## src/rtl/grant_packet_mux_pkg.sv

```systemverilog
// Shared types and helpers for the arbiter family and its grant consumers.
package grant_packet_mux_pkg;

  typedef enum logic [1:0] {
    IDLE  = 2'd0,
    XFER  = 2'd1,
    DRAIN = 2'd2
  } state_t;

  // Ceiling log2, never below 1 so a single-requestor build still has an index bit.
  function automatic int clog2_min1(input int value);
    int result;
    result = 0;
    for (int i = 0; i < 31; i++) begin
      if ((1 << i) < value) result = i + 1;
    end
    return (result < 1) ? 1 : result;
  endfunction

endpackage

```

## src/rtl/grant_packet_mux_grant_decode.sv

```systemverilog
// Combinational one-hot to index encoder with a one-hot validity flag.
module grant_decode
  import grant_packet_mux_pkg::*;
#(
  parameter int NUM_REQUESTORS = 4,
  parameter int IDX_WIDTH      = clog2_min1(NUM_REQUESTORS)
) (
  input  logic [NUM_REQUESTORS-1:0] onehot,
  output logic [IDX_WIDTH-1:0]      index,
  output logic                      is_onehot
);

  always_comb begin
    index = '0;
    for (int i = 0; i < NUM_REQUESTORS; i++) begin
      if (onehot[i]) index = index | IDX_WIDTH'(i);
    end
    is_onehot = (onehot != '0) &&
                ((onehot & (onehot - NUM_REQUESTORS'(1))) == '0);
  end

endmodule

```

## src/rtl/grant_packet_mux.sv

```systemverilog
// Locks onto the arbiter's granted requestor and forwards its packet through
// one registered valid/ready stage, releasing once the last beat drains.
module grant_packet_mux
  import grant_packet_mux_pkg::*;
#(
  parameter  int NUM_REQUESTORS = 4,
  parameter  int DATA_WIDTH     = 32,
  parameter  int BEAT_CNT_WIDTH = 16,
  localparam int IDX_WIDTH      = clog2_min1(NUM_REQUESTORS)
) (
  input  logic                                 clk,
  input  logic                                 reset,
  input  logic [NUM_REQUESTORS-1:0]            grant,
  input  logic                                 grant_valid,
  input  logic [NUM_REQUESTORS-1:0]            in_valid,
  input  logic [NUM_REQUESTORS*DATA_WIDTH-1:0] in_data,
  input  logic [NUM_REQUESTORS-1:0]            in_last,
  output logic [NUM_REQUESTORS-1:0]            in_ready,
  output logic                                 out_valid,
  output logic [DATA_WIDTH-1:0]                out_data,
  output logic                                 out_last,
  output logic [IDX_WIDTH-1:0]                 out_src,
  input  logic                                 out_ready,
  output logic                                 busy,
  output logic                                 pkt_done,
  output logic [BEAT_CNT_WIDTH-1:0]            pkt_beats,
  output logic                                 grant_error
);

  state_t                    state;
  state_t                    next_state;
  logic [IDX_WIDTH-1:0]      sel;
  logic [BEAT_CNT_WIDTH-1:0] beat_cnt;
  logic [IDX_WIDTH-1:0]      grant_idx;
  logic                      grant_onehot;
  logic                      sel_valid;
  logic                      sel_last;
  logic [DATA_WIDTH-1:0]     sel_data;
  logic                      stage_free;
  logic                      accept;
  logic                      drain_last;

  grant_decode #(
    .NUM_REQUESTORS(NUM_REQUESTORS),
    .IDX_WIDTH     (IDX_WIDTH)
  ) u_grant_decode (
    .onehot   (grant),
    .index    (grant_idx),
    .is_onehot(grant_onehot)
  );

  always_comb begin
    sel_valid = 1'b0;
    sel_last  = 1'b0;
    sel_data  = '0;
    for (int i = 0; i < NUM_REQUESTORS; i++) begin
      if (IDX_WIDTH'(i) == sel) begin
        sel_valid = in_valid[i];
        sel_last  = in_last[i];
        sel_data  = in_data[i*DATA_WIDTH +: DATA_WIDTH];
      end
    end
  end

  assign stage_free = ~out_valid | out_ready;
  assign accept     = (state == XFER) & sel_valid & stage_free;
  assign drain_last = out_valid & out_ready & out_last;

  always_ff @(posedge clk or posedge reset) begin
    if (reset) begin
      state <= IDLE;
      busy  <= 1'b0;
    end else begin
      state <= next_state;
      busy  <= (next_state != IDLE);
    end
  end

  always_comb begin
    next_state = state;
    case (state)
      IDLE:    if (grant_valid && grant_onehot) next_state = XFER;
      XFER:    if (accept && sel_last) next_state = DRAIN;
      DRAIN:   if (drain_last) next_state = IDLE;
      default: next_state = IDLE;
    endcase
  end

  // in_ready follows the registered state, so reset drops it without waiting for a clock.
  always_comb begin
    in_ready = '0;
    for (int i = 0; i < NUM_REQUESTORS; i++) begin
      in_ready[i] = (state == XFER) && (IDX_WIDTH'(i) == sel) && stage_free;
    end
  end

  always_ff @(posedge clk or posedge reset) begin
    if (reset) begin
      sel         <= '0;
      beat_cnt    <= '0;
      out_valid   <= 1'b0;
      out_data    <= '0;
      out_last    <= 1'b0;
      out_src     <= '0;
      pkt_done    <= 1'b0;
      pkt_beats   <= '0;
      grant_error <= 1'b0;
    end else begin
      pkt_done    <= 1'b0;
      grant_error <= 1'b0;
      if (state == IDLE && grant_valid) begin
        if (grant_onehot) begin
          sel      <= grant_idx;
          beat_cnt <= '0;
        end else begin
          grant_error <= 1'b1;
        end
      end
      // A new beat overwrites the stage even while the old one is draining.
      if (accept) begin
        out_valid <= 1'b1;
        out_data  <= sel_data;
        out_last  <= sel_last;
        out_src   <= sel;
        if (beat_cnt != '1) beat_cnt <= beat_cnt + BEAT_CNT_WIDTH'(1);
      end else if (out_valid && out_ready) begin
        out_valid <= 1'b0;
      end
      if (state == DRAIN && drain_last) begin
        pkt_done  <= 1'b1;
        pkt_beats <= beat_cnt;
      end
    end
  end

endmodule

```

## config.mk

```make
export PLATFORM = asap7
export DESIGN_NAME = grant_packet_mux
export DESIGN_NICKNAME = d
export VERILOG_FILES = /design/src/rtl/grant_packet_mux_pkg.sv /design/src/rtl/grant_packet_mux_grant_decode.sv /design/src/rtl/grant_packet_mux.sv
export SDC_FILE = /design/constraint.sdc
export NUM_CORES = 1
export LEC_CHECK = 0
export ABC_AREA = 1
export ABC_CLOCK_PERIOD_IN_PS = 610
export CAP_MARGIN = 20
export CORE_ASPECT_RATIO = 1.5
export CORE_MARGIN = 1.2
export CORE_UTILIZATION = 45
export CORNER = BC
export CTS_CLUSTER_DIAMETER = 20
export DETAILED_ROUTE_END_ITERATION = 16
export DONT_BUFFER_PORTS = 1
export PLACE_DENSITY_LB_ADDON = 0.3
export SLEW_MARGIN = 25
export SYNTH_ARGS = -nofsm -noshare
export SYNTH_HDL_FRONTEND = slang
export SYNTH_SLANG_ARGS = --single-unit
```

## constraint.sdc

```tcl
# times in ps, capacitances in fF
create_clock -name clk -period 610 [get_ports clk]
set_clock_uncertainty 20 [all_clocks]
set_input_delay 61 -clock clk [delete_from_list [all_inputs] [get_ports clk]]
set_output_delay 61 -clock clk [all_outputs]
set_load 2 [all_outputs]
```

## asap7_excerpts/config.mk

```make
# Excerpt of asap7/config.mk
# The design's config.mk overrides what is set with ?=.
export DONT_USE_CELLS          = *x1p*_ASAP7* *xp*_ASAP7*
export DONT_USE_CELLS          += SDF* ICG*
export MIN_ROUTING_LAYER       ?= M2
export MIN_CLK_ROUTING_LAYER   ?= M4
export MAX_ROUTING_LAYER       ?= M7
```

## asap7_excerpts/tech.lef

```lef
# Excerpt of asap7/lef/asap7_tech_1x_201209.lef
LAYER M1
  TYPE ROUTING ;
  DIRECTION VERTICAL ;
  PITCH 0.036 ;
  WIDTH 0.018 ;
END M1
LAYER M2
  TYPE ROUTING ;
  DIRECTION HORIZONTAL ;
  WIDTH 0.018 ;
  PITCH 0.045 0.036 ;
END M2
LAYER M3
  TYPE ROUTING ;
  DIRECTION VERTICAL ;
  PITCH 0.036 ;
  WIDTH 0.018 ;
END M3
LAYER M4
  TYPE ROUTING ;
  DIRECTION HORIZONTAL ;
  PITCH 0.048 ;
  WIDTH 0.024 ;
END M4
LAYER M5
  TYPE ROUTING ;
  DIRECTION VERTICAL ;
  PITCH 0.048 ;
  WIDTH 0.024 ;
END M5
LAYER M6
  TYPE ROUTING ;
  DIRECTION HORIZONTAL ;
  PITCH 0.064 ;
  WIDTH 0.032 ;
END M6
LAYER M7
  TYPE ROUTING ;
  DIRECTION VERTICAL ;
  PITCH 0.064 ;
  WIDTH 0.032 ;
  TYPE ROUTING ;
  DIRECTION VERTICAL ;
END M7
# Excerpt of asap7/lef/asap7sc7p5t_28_R_1x_220121a.lef
SITE asap7sc7p5t
  CLASS CORE ;
  SIZE 0.054 BY 0.270 ;
END asap7sc7p5t
```

## asap7_excerpts/setRC.tcl

```tcl
# Excerpt of asap7/setRC.tcl
# Resistance in kohm and capacitance in fF, per um of wire. Final timing uses extracted values instead.
set_layer_rc -layer M2 -resistance 4.62311E-02 -capacitance 1.84542E-01
set_layer_rc -layer M3 -resistance 3.63251E-02 -capacitance 1.53955E-01
set_layer_rc -layer M4 -resistance 2.03083E-02 -capacitance 1.89434E-01
set_layer_rc -layer M5 -resistance 1.93005E-02 -capacitance 1.71593E-01
set_layer_rc -layer M6 -resistance 1.18619E-02 -capacitance 1.76146E-01
set_layer_rc -layer M7 -resistance 1.25311E-02 -capacitance 1.47030E-01
set_wire_rc -signal -resistance 3.23151E-02 -capacitance 1.73323E-01
set_wire_rc -clock -resistance 5.13971E-02 -capacitance 1.44549E-01
```

## asap7_excerpts/cells.lib

```liberty
/* An excerpt, not the whole library; the values are those that the flow read. It holds, for a
   selection of cell families, the type with the most total area after synthesis of the first run.
   It also covers part of the worst setup path after layout of the first run. Some of that path's
   arcs have their delay table, with only the index points near the path's slews and loads. Of an
   arc's conditions, only those that set its delay on the path are kept. Further tables are
   examples, with their first few index points only. Units and nominal conditions, the same in each
   file, are given once. Other cells, attributes and tables are omitted. */
/* asap7/lib/NLDM/asap7sc7p5t_INVBUF_RVT_FF_nldm_220122.lib.gz */
library (asap7sc7p5t_INVBUF_RVT_FF_nldm_211120) {
  delay_model : table_lookup;
  capacitive_load_unit (1,ff);
  leakage_power_unit : "1pW";
  time_unit : "1ps";
  voltage_unit : "1V";
  nom_temperature : 0;
  nom_voltage : 0.77;
  operating_conditions (PVT_0P77V_0C) {
    process : 1;
    temperature : 0;
    voltage : 0.77;
  }
  lu_table_template (delay_template_7x7_x1) {
    variable_1 : input_net_transition;
    variable_2 : total_output_net_capacitance;
  }
  cell (BUFx3_ASAP7_75t_R) {
    area : 0.08748;
    pin (Y) {
      direction : output;
      function : "A";
      max_capacitance : 92.16;
      timing () {
        related_pin : "A";
        timing_sense : positive_unate;
        timing_type : combinational;
        cell_rise (delay_template_7x7_x1) {
          index_1 ("20, 40, 80, 160");
          index_2 ("46.08, 92.16");
          values ( \
            "56.3511, 97.0527", \
            "60.0748, 100.767", \
            "64.9698, 105.804", \
            "71.1613, 111.883" \
          );
        }
      }
    }
    pin (A) {
      direction : input;
      capacitance : 0.693513;
    }
  }
  cell (INVx1_ASAP7_75t_R) {
    area : 0.04374;
    pin (Y) {
      direction : output;
      function : "!A";
      max_capacitance : 46.08;
      timing () {
        related_pin : "A";
        timing_sense : negative_unate;
        timing_type : combinational;
        cell_rise (delay_template_7x7_x1) {
          index_1 ("40, 80, 160");
          index_2 ("5.76, 11.52, 23.04");
          values ( \
            "30.6086, 45.8807, 76.0423", \
            "41.2033, 59.6935, 89.9615", \
            "55.8996, 80.5968, 117.616" \
          );
        }
      }
    }
    pin (A) {
      direction : input;
      capacitance : 0.683716;
    }
  }
}
/* asap7/lib/NLDM/asap7sc7p5t_OA_RVT_FF_nldm_211120.lib.gz */
library (asap7sc7p5t_OA_RVT_FF_nldm_211120) {
  lu_table_template (delay_template_7x7_x1) {
    variable_1 : input_net_transition;
    variable_2 : total_output_net_capacitance;
  }
  cell (OAI21x1_ASAP7_75t_R) {
    area : 0.11664;
    leakage_power () {
      value : 91.5746;
    }
    pin (Y) {
      direction : output;
      function : "(!A1 * !A2) + (!B)";
      max_capacitance : 46.08;
      timing () {
        related_pin : "A2";
        timing_sense : negative_unate;
        timing_type : combinational;
        cell_fall (delay_template_7x7_x1) {
          index_1 ("10, 20, 40");
          index_2 ("2.88, 5.76");
          values ( \
            "11.5487, 17.3292", \
            "13.3661, 19.3591", \
            "16.1787, 22.8269" \
          );
        }
      }
      timing () {
        related_pin : "B";
        timing_sense : negative_unate;
        timing_type : combinational;
        when : "(!A1 * A2)";
        cell_rise (delay_template_7x7_x1) {
          index_1 ("20, 40");
          index_2 ("0.72, 1.44");
          values ( \
            "7.50921, 9.28714", \
            "9.86958, 12.2873" \
          );
        }
      }
    }
    pin (A1) {
      direction : input;
      capacitance : 1.23921;
    }
    pin (A2) {
      direction : input;
      capacitance : 1.07892;
    }
    pin (B) {
      direction : input;
      capacitance : 1.37889;
    }
  }
}
/* asap7/lib/NLDM/asap7sc7p5t_SIMPLE_RVT_FF_nldm_211120.lib.gz */
library (asap7sc7p5t_SIMPLE_RVT_FF_nldm_250407) {
  lu_table_template (delay_template_7x7) {
    variable_1 : input_net_transition;
    variable_2 : total_output_net_capacitance;
  }
  cell (AND3x1_ASAP7_75t_R) {
    area : 0.08748;
    pin (Y) {
      direction : output;
      function : "(A * B * C)";
      max_capacitance : 46.08;
      timing () {
        related_pin : "A";
        timing_sense : positive_unate;
        timing_type : combinational;
        cell_rise (delay_template_7x7) {
          index_1 ("80, 160");
          index_2 ("0.72, 1.44, 2.88");
          values ( \
            "28.0943, 30.7526, 35.2763", \
            "34.8629, 37.6854, 42.2992" \
          );
        }
      }
    }
    pin (A) {
      direction : input;
      capacitance : 0.653322;
    }
    pin (B) {
      direction : input;
      capacitance : 0.612447;
    }
    pin (C) {
      direction : input;
      capacitance : 0.645417;
    }
  }
  cell (NAND2x1_ASAP7_75t_R) {
    area : 0.08748;
    cell_leakage_power : 73.0228;
    leakage_power () {
      value : 73.0228;
    }
    pin (Y) {
      direction : output;
      function : "(!A) + (!B)";
      max_capacitance : 46.08;
    }
    pin (A) {
      direction : input;
      capacitance : 1.07898;
    }
    pin (B) {
      direction : input;
      capacitance : 1.08055;
    }
  }
  cell (NAND2x2_ASAP7_75t_R) {
    area : 0.1458;
    pin (Y) {
      direction : output;
      function : "(!A) + (!B)";
      max_capacitance : 92.16;
      timing () {
        related_pin : "B";
        timing_sense : negative_unate;
        timing_type : combinational;
        cell_rise (delay_template_7x7) {
          index_1 ("5, 10, 20");
          index_2 ("5.76, 11.52, 23.04");
          values ( \
            "12.4331, 20.1678, 35.4578", \
            "14.0515, 21.8378, 37.182", \
            "17.418, 25.23, 40.6147" \
          );
        }
      }
    }
    pin (A) {
      direction : input;
      capacitance : 2.09909;
    }
    pin (B) {
      direction : input;
      capacitance : 2.22176;
    }
  }
}
/* asap7/lib/NLDM/asap7sc7p5t_SEQ_RVT_FF_nldm_220123.lib */
library (asap7sc7p5t_SEQ_RVT_FF_nldm_220123) {
  lu_table_template (delay_template_7x7) {
    variable_1 : input_net_transition;
    variable_2 : total_output_net_capacitance;
  }
  power_lut_template (passive_power_template_7x1) {
    variable_1 : input_transition_time;
  }
  cell (DFFASRHQNx1_ASAP7_75t_R) {
    area : 0.37908;
    leakage_power () {
      value : 190.671;
    }
    pin (QN) {
      direction : output;
      function : "IQN";
      max_capacitance : 46.08;
      timing () {
        related_pin : "CLK";
        timing_sense : non_unate;
        timing_type : rising_edge;
        cell_fall (delay_template_7x7) {
          index_1 ("10, 20, 40");
          index_2 ("5.76, 11.52, 23.04");
          values ( \
            "57.9249, 73.4601, 101.169", \
            "60.73, 76.2625, 103.966", \
            "64.8754, 80.4174, 108.155" \
          );
        }
      }
    }
    pin (CLK) {
      direction : input;
      capacitance : 0.503152;
      internal_power () {
        when : "(!D * !RESETN * !SETN * !QN)";
        rise_power (passive_power_template_7x1) {
          index_1 ("5, 10");
          values ( \
            "0.3345, 0.32966" \
          );
        }
      }
    }
    pin (D) {
      direction : input;
      capacitance : 0.623429;
    }
    pin (RESETN) {
      direction : input;
      capacitance : 0.802909;
    }
    pin (SETN) {
      direction : input;
      capacitance : 1.16446;
    }
    ff (IQN,IQNN) {
      clear : "!SETN";
      clocked_on : "CLK";
      next_state : "!D";
      preset : "!RESETN";
    }
  }
}
```

# [After elaboration in Yosys (flattened, before gate mapping)]
# Index checks and enable logic that the tools add are counted.
[word_totals] latchBits=0 output_inout_bits=59 memories=0 wordCells=75 regBits=75 mem_bits_ro=0 mem_bits_rw=0
[classes] n_reduce_logical=21 eq_ne=6 shift=0 div_mod_pow=0 bitwise=7 n_mul=0 addsub=2 magnitude_cmp=0 muxes=28
[op_table] operator="32-bit two-way mux" count=4
[op_table] operator="16-bit two-way mux" count=4
[op_table] operator="16-bit by 1-bit adder with 16-bit output, second input constant" count=1
[op_table] operator="16-bit inequality test, second input constant" count=1
[op_table] operator="1-bit logical AND" count=14
[op_table] operator="1-bit two-way mux" count=14
[op_table] operator="2-bit two-way mux" count=5
[op_table] operator="2-bit case mux with 3 select lines" count=1
[op_table] operator="1-bit AND" count=4
[op_table] operator="4-bit AND" count=1
[op_table] operator="2-bit == test, first input constant" count=2
[op_table] operator="2-bit zero test" count=2
[op_table] operator="4-bit zero test" count=1
[op_table] operator="2-bit nonzero test" count=2
[op_table] operator="4-bit nonzero test" count=1
[op_table] operator="4-bit by 1-bit subtractor with 4-bit output, second input constant" count=1
[op_table] operator="1-bit by 2-bit == test with 1-bit output, first input constant" count=1
[op_table] operator="2-bit by 1-bit == test with 1-bit output, second input constant" count=1
[op_table] operator="2-bit == test, second input constant" count=1
[op_table] operator="2-bit AND reduction" count=1
[op_table] operator="1-bit NOT" count=1
[op_table] operator="1-bit bitwise OR" count=1

# [Longest topological paths before layout]
# Gate-level depths: netlist of the first run.
[logic_depth] depth_word=11 mapped_depth=10 mapped_depth_nobuf=9

# [Modules after synthesis]
# A second synthesis of the first run with hierarchy kept.
[unflattened] cells_unflattened=526 area_unflattened_um2=69.765
[modules_own_cells] mod="grant_packet_mux" cells_per_inst=518 area_each_um2=68.759 instances=1
[modules_own_cells] mod="grant_decode" cells_per_inst=8 area_each_um2=1.006 instances=1

# [Worst setup path before layout of the first run]
# OpenSTA, ideal clock, no wires.
[synth_path] path_type="register -> register" from="reg sel[1]" to="reg beat_cnt[8]" stages_incl_launch_ff=11 path_slack_ps=385.4 setup_ps=15.3 arrival_time_ps=189.3 required_ps=574.7 path_cell_list="DFFASRHQNx1 > BUFx4f > INVx3 > NAND2x2 > INVx2 > NAND2x1 > OAI21x1 > NAND2x2 > BUFx3 > NAND3x1 > OAI21x1"
[synth_between] elab_chain_cells=8 elab_cells_between_ends=11
[synth_rtl] item="start, declared" line_no="grant_packet_mux.sv:32" source="logic [IDX_WIDTH-1:0] sel;"
[synth_rtl] item="start signal, assigned" line_no="grant_packet_mux.sv:113" source="sel <= grant_idx;"
[synth_rtl] item="2-bit zero test" line_no="grant_packet_mux.sv:57" source="if (IDX_WIDTH'(i) == sel) begin"
[synth_rtl] item="1-bit two-way mux (3 in a row)" line_no="grant_packet_mux.sv:57"
[synth_rtl] item="1-bit two-way mux (*)" line_no="grant_packet_mux.sv:57"
[synth_rtl] item="1-bit AND (*) (2 in a row)" line_no="grant_packet_mux.sv:66" source="assign accept = (state == XFER) & sel_valid & stage_free;"
[synth_rtl] item="16-bit two-way mux (*)" line_no="grant_packet_mux.sv:120" source="if (accept) begin"
[synth_rtl] item="end signal, assigned" line_no="grant_packet_mux.sv:125" source="if (beat_cnt != '1) beat_cnt <= beat_cnt + BEAT_CNT_WIDTH'(1);"
[synth_rtl] item="end, declared" line_no="grant_packet_mux.sv:33" source="logic [BEAT_CNT_WIDTH-1:0] beat_cnt;"
# Every way passes the cells marked *; elsewhere a longest branch is shown, timed or not.
# A chain may end at the register's enable or synchronous reset.

# [Final worst setup path of the first run]
[layout_path] from="reg sel[0]" to="reg out_data[20]"
[layout_between] elab_chain_cells=7 elab_cells_between_ends=14
[layout_rtl] item="2-bit zero test" line_no="grant_packet_mux.sv:57"
[layout_rtl] item="1-bit two-way mux (4 in a row)" line_no="grant_packet_mux.sv:57"
[layout_rtl] item="1-bit AND (2 in a row)" line_no="grant_packet_mux.sv:66"
[layout_rtl] item="end signal, assigned" line_no="grant_packet_mux.sv:122" source="out_data <= sel_data;"
[layout_rtl] item="end, declared" line_no="grant_packet_mux.sv:20" source="output logic [DATA_WIDTH-1:0] out_data,"
# Parallel ways exist; a longest one is shown, timed or not.

# [Use of the excerpt's cells after synthesis of the first run]
[synth_cells_by_type] cell_type="DFFASRHQNx1" count=75 total_area_um2=28.431
[synth_cells_by_type] cell_type="NAND2x1" count=59 total_area_um2=5.161
[synth_cells_by_type] cell_type="OAI21x1" count=43 total_area_um2=5.016
[synth_cells_by_type] cell_type="INVx1" count=90 total_area_um2=3.937
[synth_cells_by_type] cell_type="AND3x1" count=17 total_area_um2=1.487
[synth_cells_by_type] cell_type="NAND2x2" count=5 total_area_um2=0.729
[synth_cells_by_type] cell_type="BUFx3" count=6 total_area_um2=0.525
[synth_cells_by_type] cell_type="other types (20)" count=248 total_area_um2=26.215
[synth_cells_by_type] cell_type="total" count=543 total_area_um2=71.500

# [Cell delays on the worst setup path of the routed design of the first run]
# Extracted parasitics: loads include the wires, and delays are computed at the effective capacitance, not at the whole load.
[layout_launch] path_type="register -> register" launch_clock_arrival_ps=47.0
[layout_path_arcs] cell_type="DFFASRHQNx1" arc="CLK to QN" edge_in_out="rise to fall" wire_delay_in_ps=0.0 input_transition_ps=18.2 load_fF=15.81 cell_delay_ps=84.5
[layout_path_arcs] cell_type="INVx1" arc="A to Y" edge_in_out="fall to rise" wire_delay_in_ps=2.5 input_transition_ps=93.4 load_fF=15.73 cell_delay_ps=73.8
[layout_path_arcs] cell_type="AND3x1" arc="A to Y" edge_in_out="rise to rise" wire_delay_in_ps=0.5 input_transition_ps=111.3 load_fF=1.17 cell_delay_ps=32.4
[layout_path_arcs] cell_type="OAI21x1" arc="A2 to Y" edge_in_out="rise to fall" wire_delay_in_ps=0.1 input_transition_ps=13.3 load_fF=2.93 cell_delay_ps=12.2
[layout_path_arcs] cell_type="NAND2x2" arc="B to Y" edge_in_out="fall to rise" wire_delay_in_ps=0.2 input_transition_ps=19.4 load_fF=15.30 cell_delay_ps=29.0
[layout_path_arcs] cell_type="BUFx3" arc="A to Y" edge_in_out="rise to rise" wire_delay_in_ps=1.0 input_transition_ps=54.2 load_fF=68.35 cell_delay_ps=64.7
[layout_path_arcs] cell_type="NAND2x1" arc="B to Y" edge_in_out="rise to fall" wire_delay_in_ps=32.7 input_transition_ps=183.0 load_fF=1.68 cell_delay_ps=18.6
[layout_path_arcs] cell_type="OAI21x1" arc="B to Y" edge_in_out="fall to rise" wire_delay_in_ps=0.2 input_transition_ps=35.0 load_fF=0.81 cell_delay_ps=9.5
[layout_path_end] arrival_time_ps=409.0 required_ps=622.4 path_slack_ps=213.5

==> summary.md, run 1 <==
| Metric | Value |
|---|---|
| Status | complete, no violations |
| Total gr overflow | 0 |
| Initial Util | 46.3% |
| Worst vdd rail ir drop | 0.00338 V |
| Lkg Pwr | 35.9 nW |
| RSZ-0062 raised after global routing | false |
| Final setup vio count | 0 |
| Yosys cell types | 27 |
| Final Cycle Share | 65.0% |
| Routed len/inst | 2.18 microns |
| Largest net degree at the start of global routing | 55 |
| Largest family of logic cells by synthesized area | compound AO/OA/AOI/OAI gates |
| Final Routed Wirelength | 1630 microns |
| Sequential-to-total area share from yosys stat | 39.8% |
| H-Tree Level Count | 3 |
| Mapped Avg Cell Area | 0.132 sq um |
| Slew Viols, Final | 0 |
| Slowest stage cell on the critical path | DFFASRHQNx1 |
| Fmax | 2.52 GHz |
| WP buf/inv | 2 |
| Final Hold Vio Count | 0 |
| # nets final | 774 |
| CP startpoint kind | flop |
| Gr usage total | 8.60% |
| Vias per cell | 6.63 |
| First DRT Iteration DRCs | 108 |
| Minimum clock period | 397 ps |
| CP Cell Sequence | INVx1, AND3x1, OAI21x1, NAND2x2, BUFx3, NAND2x1, OAI21x1 |
| Die width | 12.7 microns |
| Rows | 56 |
| Clock Latency Late Sink | 47 ps |
| Cell Area, Placed | 76.1 sq um |
| TNS Setup | 0 ps |
| Vias in the first global route | 4909 |
| Total CTS buffers | 9 |
| Adder-Cell Fraction of Synth Area | 0% |
| Worst EP arrival | 409 ps |
| Die height | 17.8 microns |
| Area growth syn-to-layout | 12.1% |
| First-pass detailed-route iteration total | 4 |
| Crit end category | flop |
| Mapped cell area | 71.5 sq um |
| Maximum root-to-sink buffer count | 2 |
| CTS tree | done |
| Gpl congestion | 0.559 |
| Simple-gate share of the synthesized area | 21.8% |
| Critical Path Most Common Cell | OAI21x1 |
| Pwr/cell area | 13400 mW/mm^2 |
| Worst Path Max Fanout | 54 |
| Die area | 226 sq um |
| Worst hold path type | in -> reg |
| Slew HR | 37.4% |
| Num Clock Sinks | 75 |
| Clock root cell | BUFx4 |
| Max-cap check violation count | 0 |
| CP top delay family | buffers and inverters |
| Hpwl dp | 1290 microns |
| Post-route ant nets | 0 |
| Compound-gate portion of the synthesized area | 27.7% |
| Core area | 154 sq um |
| Synthesized instance count | 543 |
| Worst-Margin Slew | 200 ps |
| Critical setup path kind | reg -> reg |
| Req. time, crit path | 622 ps |
| Top Ports | 203 |
| DR vias | 4953 |
| Crit path largest cell delay | 84 ps |
| Ant diodes | 0 |
| XOR/XNOR share of the synthesized area | 1.57% |
| Finished layout cell area | 80.2 sq um |
| Register bit total from synthesis | 75 |
| Share of layout cells above drive strength 1 | 13.5% |
| Worst-path clk slew | 20 ps |
| Drt drc | 0 |
| Warnings, synthesis | 1 |
| Port bufs | 0 |
| First-pass GRT wire length | 2510 microns |
[where the power goes]
part           total [mW]  internal [mW]  leakage [nW]  switching, mW
clock network       0.142         0.0722          1.63         0.0697
registers           0.338          0.278          8.42         0.0600
logic               0.592          0.227          25.8          0.364
total                1.07          0.577          35.9          0.494
[logic make-up (layout without fill, tap and decap cells)]
kind of cell	count (synthesis)	in the layout
other cells	1	75
xor+xnor	7	7
buf+inv	123	141
flops	75	75
compound gates	173	173
simple gates	164	164
[registers in the layout (all words and copies together) (netlist names)]
name / flops
busy: 1
beat_cnt: 16
sel: 2
out_valid: 1
out_last: 1
pkt_beats: 16
pkt_done: 1
out_src: 2
out_data: 32
grant_error: 1
state: 2
[Yosys cell counts]
cell type / count / area, sq um
OAI22x1: 27 / 3.94
BUFx2: 24 / 1.75
XOR2x2: 7 / 1.12
NOR2x2: 5 / 0.729
AO32x1: 1 / 0.117
NAND2x1: 59 / 5.16
AO21x1: 51 / 4.46
BUFx3: 6 / 0.525
OA21x2: 4 / 0.408
NAND3x1: 8 / 1.28
INVx2: 1 / 0.0583
AO22x1: 26 / 3.41
OR4x1: 5 / 0.510
NAND2x2: 5 / 0.729
AND5x1: 1 / 0.117
INVx3: 1 / 0.0729
OR2x2: 1 / 0.0875
DFFASRHQNx1: 75 / 28.4
OAI21x1: 43 / 5.02
BUFx4f: 1 / 0.117
AOI21x1: 20 / 2.33
AOI22x1: 1 / 0.146
AND3x1: 17 / 1.49
INVx1: 90 / 3.94
NOR2x1: 51 / 4.46
AND2x2: 12 / 1.05
TIEHIx1: 1 / 0.0437
[placed cells by master, fill, tap and decap left out, types with 7 or more instances in the layout]
master | Yosys | final
NOR2x1 | 51 | 51
NAND3x1 | 8 | 8
BUFx2 | 24 | 29
AND3x1 | 17 | 17
AO22x1 | 26 | 26
OAI22x1 | 27 | 27
TIEHIx1 | 1 | 75
NAND2x1 | 59 | 59
AND2x2 | 12 | 12
OAI21x1 | 43 | 43
AO21x1 | 51 | 51
BUFx4 | 0 | 9
INVx1 | 90 | 89
DFFASRHQNx1 | 75 | 75
XOR2x2 | 7 | 7
AOI21x1 | 20 | 20
[layer usage]
layer	share of wire [%]	track usage [%]	vias up	routed length (microns)
M1	-	-	1874	-
M2	33	16.4	2613	531
M3	47	16.9	354	764
M4	13	5.02	112	207
M5	7.7	4.08	0	125
M6	0	0	0	0
M7	0	0	-	0
[final cells by class]
class,count,area [sq um]
clock buffer,12,1.62
clock inverter,4,0.350
fill,815,74.1
inverter,92,4.08
multi-input combinational,344,36.6
sequential,75,28.4
tap,112,3.27
tie,75,3.28
timing repair buffer,33,2.58
[stage by stage]
step                      utilization, %  hold WS, ps  power (mW)  setup WS [ps]  instances
final                               52.0         6.01        1.07            213        747
after global routing                52.0         3.89        1.11            205        747
after CTS                           52.0         4.44        1.08            227        747
after detailed placement            49.3         23.8       0.931            230        702
after global placement              49.2         23.4       0.920            236        701
after floorplan                        -         21.8       0.890            385        617
[worst reg2reg max path, stage by stage, from the launching register on]
cell and delay [ps]:
DFFASRHQNx1 84, INVx1 76, AND3x1 33, OAI21x1 12, NAND2x2 29, BUFx3 66
NAND2x1 51, OAI21x1 10
[path summary, 6_finish.rpt]
kind / start / endpoint / slack (ps) / cells after the start
min reg2reg: beat_cnt[15] / beat_cnt[15] / 24 / 1
max in group asynchronous: reset / beat_cnt[8] / 457 / 3
min: in_data[97] / out_data[1] / 6 / 3
min in group asynchronous: reset / out_data[20] / 6 / 2
max: sel[0] / out_data[20] / 213 / 7
max reg2reg: sel[0] / out_data[20] / 213 / 7
[what timing repair did]
item,4_1_cts,5_1_grt
hold endpoints to repair,42,0
setup buffers,0,0
endpoints found under the setup margin,0,0
hold buffers,29,0
gates resized for setup,0,0
Power figures use the tool's default switching activity.
==> run 2, diff against run 1 <==
--- a/config.mk
+++ b/config.mk
@@ -6,7 +6,7 @@
 export NUM_CORES = 1
 export LEC_CHECK = 0
 export ABC_AREA = 1
-export ABC_CLOCK_PERIOD_IN_PS = 610
+export ABC_CLOCK_PERIOD_IN_PS = 350
 export CAP_MARGIN = 20
 export CORE_ASPECT_RATIO = 1.5
 export CORE_MARGIN = 1.2
==> constraint.sdc (replaced) <==
# times in ps, capacitances in fF
create_clock -name clk -period 350 [get_ports clk]
set_clock_uncertainty 20 [all_clocks]
set_input_delay 35 -clock clk [delete_from_list [all_inputs] [get_ports clk]]
set_output_delay 35 -clock clk [all_outputs]
set_load 2 [all_outputs]
==> summary.md, run 2 (same netlist as run 1, synthesis figures left out) <==
| Metric | Value |
|---|---|
| Status | complete, no violations |
| First-pass GRT wire length | 2610 microns |
| Crit path largest cell delay | 69 ps |
| Worst-path clk slew | 18 ps |
| Final Cycle Share | 86.7% |
| Worst setup startpoint | sel[1] |
| CP startpoint kind | flop |
| Final Routed Wirelength | 1650 microns |
| Slew Viols, Final | 0 |
| Post-CTS sizing | 0 |
| WL M4 | 206 microns |
| Largest Register | out_data |
| Req. time, crit path | 295 ps |
| Slew HR | 47.5% |
| Largest registers | out_data x32, beat_cnt x16, pkt_beats x16 |
| Num Clock Sinks | 75 |
| Total CTS buffers | 9 |
| Ant diodes | 0 |
| Most common cell after layout, fill and taps aside | BUFx2 |
| Die area | 226 sq um |
| Area growth syn-to-layout | 21.2% |
| Largest net degree at the start of global routing | 50 |
| RSZ-0062 raised after global routing | false |
| Post-route ant nets | 0 |
| First-pass detailed-route iteration total | 4 |
| Clock root cell | BUFx4 |
| Largest register FFs | 32 |
| Initial Util | 46.3% |
| TNS Setup | 0 ps |
| Critical setup path kind | reg -> out |
| M3 routed WL | 800 microns |
| Minimum clock period | 303 ps |
| Worst EP arrival | 248 ps |
| M2 WL | 522 microns |
| Final setup vio count | 0 |
| Share of layout cells above drive strength 1 | 24.3% |
| Worst vdd rail ir drop | 0.00663 V |
| Rows | 56 |
| First DRT Iteration DRCs | 130 |
| Pwr/cell area | 23800 mW/mm^2 |
| Gpl congestion | 0.567 |
| Die height | 17.8 microns |
| Gr usage total | 8.79% |
| Vias per cell | 6.40 |
| WP buf/inv | 2 |
| H-Tree Level Count | 3 |
| Clock Latency Late Sink | 47 ps |
| Hpwl dp | 1280 microns |
| Max-cap check violation count | 0 |
| Worst Path Max Fanout | 27 |
| Fmax | 3.30 GHz |
| Drt drc | 0 |
| Commonest cells after routing, fill and taps aside | BUFx2, INVx1, DFFASRHQNx1, TIEHIx1, NAND2x1 |
| Final Hold Vio Count | 0 |
| Port bufs | 0 |
| Maximum root-to-sink buffer count | 2 |
| DR vias | 5360 |
| Setup repair bufs after CTS | 0 |
| CTS tree | done |
| Die width | 12.7 microns |
| Top Ports | 203 |
| Crit end category | output pin |
| Routed len/inst | 1.97 microns |
| Worst-Margin Slew | 168 ps |
| Worst reg2reg path startpoint | sel[1] |
| Number of fill cells | 870 |
| Worst hold path type | in -> async |
| Total gr overflow | 0 |
| Lkg Pwr | 39.9 nW |
| Final total power | 2.06 mW |
| Vias in the first global route | 5476 |
| CP Cell Sequence | INVx3, BUFx3, NOR2x1, AND2x2 |
| Core area | 154 sq um |
| # nets final | 864 |
| Hold buffer count at CTS | 110 |
| CP top delay family | simple AND/OR/NAND/NOR gates |
| Slowest stage cell on the critical path | DFFASRHQNx1 |
[run 2: changes by cell type in the layout (fill, tap and decap cells not counted)]
cell,before,now
INVx3,1,2
BUFx6f,0,2
BUFx10,1,0
BUFx3,3,9
BUFx8,0,3
INVx4,4,2
BUFx12,3,0
BUFx2,29,113
[run 2: worst paths after layout]
path,endpoint,slack [ps],cells after the start
max,in_ready[1],47,4
min,pkt_beats[8],0.4,2
max reg2reg,out_data[19],58,8
min reg2reg,beat_cnt[15],24,1
max in group asynchronous,out_data[24],233,3
min in group clk,out_data[22],2,3
[run 2: layout make-up]
cell class,instances,area [sq um],area share [%]
inverters,92,4.08,4.71
tie cells,75,3.28,3.79
repair buffers,123,9.24,10.7
clock inverters,3,0.248,0.286
well taps,112,3.27,3.77
flip-flops and latches,75,28.4,32.8
multi-input cells,344,36.6,42.2
clock buffers,13,1.52,1.75
[run 2: worst register-to-register path, stage by stage, from the launching register on]
cell and delay (ps):
DFFASRHQNx1 69, NOR2x2 15, BUFx3 34, INVx1 28, BUFx3 40, OAI22x1 32
BUFx2 18, OAI21x1 8, BUFx2 17
[run 2: metal layers]
layer,GRT usage [%],share of wire (%)
M7,0,0
M3,17.9,48
M2,16.3,32
M5,4.08,7.3
M4,4.85,12
M6,0,0
[run 2: stage by stage]
stage / cell area (sq um) / util [%] / hold WS, ps / cells / setup WS [ps]
2_1_floorplan: 74.7 / - / 20.2 / 617 / 125
3_3_place_gp: 76.7 / 49.7 / 20.6 / 709 / 82.3
3_5_place_dp: 76.7 / 49.7 / 20.9 / 709 / 78.4
4_1_cts: 86.5 / 56.0 / 0.104 / 835 / 52.3
5_1_grt: 86.6 / 56.1 / 0.834 / 837 / 40.6
6_report: 86.6 / 56.1 / 0.361 / 837 / 46.7
[run 2: where the power goes]
group	switching, mW	internal (mW)	total (mW)
registers	0.0898	0.485	0.575
logic	0.708	0.555	1.26
clock network	0.114	0.108	0.222
==> run 3, diff against run 2 <==
--- a/config.mk
+++ b/config.mk
@@ -6,7 +6,7 @@
 export NUM_CORES = 1
 export LEC_CHECK = 0
 export ABC_AREA = 1
-export ABC_CLOCK_PERIOD_IN_PS = 350
+export ABC_CLOCK_PERIOD_IN_PS = 380
 export CAP_MARGIN = 20
 export CORE_ASPECT_RATIO = 1.5
 export CORE_MARGIN = 1.2
==> constraint.sdc (replaced) <==
# times in ps, capacitances in fF
create_clock -name clk -period 380 [get_ports clk]
set_clock_uncertainty 20 [all_clocks]
set_input_delay 38 -clock clk [delete_from_list [all_inputs] [get_ports clk]]
set_output_delay 38 -clock clk [all_outputs]
set_load 2 [all_outputs]
==> summary.md, run 3 (same netlist as run 1, synthesis figures left out) <==
| Metric | Value |
|---|---|
| Worst hold path type | in -> reg |
| Vias per cell | 6.46 |
| Max-cap check violation count | 0 |
| Pwr/cell area | 21900 mW/mm^2 |
| Status | complete, no violations |
| Req. time, crit path | 395 ps |
| Post-route ant nets | 0 |
| CP startpoint kind | flop |
| Top Ports | 203 |
| Gr usage total | 8.79% |
| Worst-path clk slew | 18 ps |
| Crit end category | flop |
| Largest register FFs | 32 |
| Hold buffer count at CTS | 99 |
| Commonest cells after routing, fill and taps aside | BUFx2, INVx1, DFFASRHQNx1, TIEHIx1, NAND2x1 |
| Critical setup path kind | reg -> reg |
| Largest registers | out_data x32, beat_cnt x16, pkt_beats x16 |
| Post-CTS sizing | 0 |
| Largest Register | out_data |
| WL M4 | 223 microns |
| DR vias | 5359 |
| Die width | 12.7 microns |
| Fmax | 2.99 GHz |
| Rows | 56 |
| H-Tree Level Count | 3 |
| Slew HR | 64.5% |
| Post-layout util | 56.1% |
| First DRT Iteration DRCs | 115 |
| Die area | 226 sq um |
| First-pass detailed-route iteration total | 4 |
| Total gr overflow | 0 |
| Total CTS buffers | 9 |
| Worst Path Max Fanout | 24 |
| Share of layout cells above drive strength 1 | 23.5% |
| Final Hold Vio Count | 0 |
| Drt drc | 0 |
| Worst vdd rail ir drop | 0.00550 V |
| Initial Util | 46.3% |
| Maximum root-to-sink buffer count | 2 |
| Core area | 154 sq um |
| Die height | 17.8 microns |
| Hpwl dp | 1290 microns |
| Final Routed Wirelength | 1650 microns |
| Gpl congestion | 0.576 |
| Setup repair bufs after CTS | 0 |
| Port bufs | 0 |
| M2 WL | 519 microns |
| RSZ-0062 raised after global routing | false |
| Worst EP arrival | 349 ps |
| Slew Viols, Final | 0 |
| TNS Setup | 0 ps |
| M3 routed WL | 777 microns |
| # nets final | 857 |
| Clock Latency Late Sink | 48 ps |
| Minimum clock period | 334 ps |
| Num Clock Sinks | 75 |
| Area growth syn-to-layout | 21.2% |
| First-pass GRT wire length | 2610 microns |
| Final setup vio count | 0 |
| Most common cell after layout, fill and taps aside | BUFx2 |
| CTS tree | done |
| Clock root cell | BUFx4 |
| Lkg Pwr | 40.2 nW |
| Routed len/inst | 1.99 microns |
| Vias in the first global route | 5376 |
| Largest net degree at the start of global routing | 36 |
| Worst-Margin Slew | 114 ps |
| Ant diodes | 0 |
| Final Cycle Share | 87.9% |
-- run 3: changes by cell type in the layout (fill, tap and decap cells not counted), sizes merged --
cell	change
BUF	-7
-- run 3: per-layer routing --
layer	share of wire, %	GRT usage [%]	vias up
M4	14	5.42	113
M1	-	-	2040
M5	7.9	4.11	0
M2	31	16.2	2795
M3	47	17.6	411
M7	0	0	-
M6	0	0	0
-- run 3: worst paths after layout --
| check | slack (ps) | depth (start not counted) | startpoint | to |
|---|---|---|---|---|
| min in group asynchronous | 8 | 5 | reset | pkt_beats[8] |
| max in group asynchronous | 289 | 6 | reset | beat_cnt[13] |
| max | 46 | 8 | sel[0] | out_data[31] |
| min | 2 | 3 | in_data[85] | out_data[21] |
| max reg2reg | 46 | 8 | sel[0] | out_data[31] |
| min reg2reg | 24 | 1 | beat_cnt[15] | beat_cnt[15] |
-- run 3: layout make-up --
class | count | area (sq um)
fill | 825 | 67.7
multi-input combinational | 344 | 36.6
sequential | 75 | 28.4
timing repair buffer | 116 | 9.20
inverter | 92 | 4.08
tie | 75 | 3.28
tap | 112 | 3.27
clock buffer | 13 | 1.57
clock inverter | 3 | 0.233
-- run 3: worst max-delay path, cell delays in order (launching register included) --
cell	delay, ps
DFFASRHQNx1	86
INVx1	50
AND3x1	28
OAI21x1	12
NAND2x2	42
BUFx6f	35
NAND2x1	14
OAI21x1	7
BUFx2	15
-- run 3: where the power goes --
part | total (mW) | switching, mW | leakage, nW | internal, mW
combinational | 1.15 | 0.649 | 30.3 | 0.502
clock | 0.211 | 0.106 | 1.42 | 0.105
sequential | 0.531 | 0.0848 | 8.42 | 0.446
total | 1.89 | 0.839 | 40.2 | 1.05
-- run 3: stage by stage --
stage	power, mW	area [sq um]	setup WS, ps	cells	hold WS (ps)
6_report	1.89	86.6	45.8	830	1.80
5_1_grt	1.97	86.6	38.9	830	0.179
4_1_cts	1.89	86.2	50.2	824	0.0780
3_5_place_dp	1.50	77.2	68.9	709	23.7
3_3_place_gp	1.49	76.5	73.9	707	23.4
2_1_floorplan	1.43	74.7	155	617	21.8
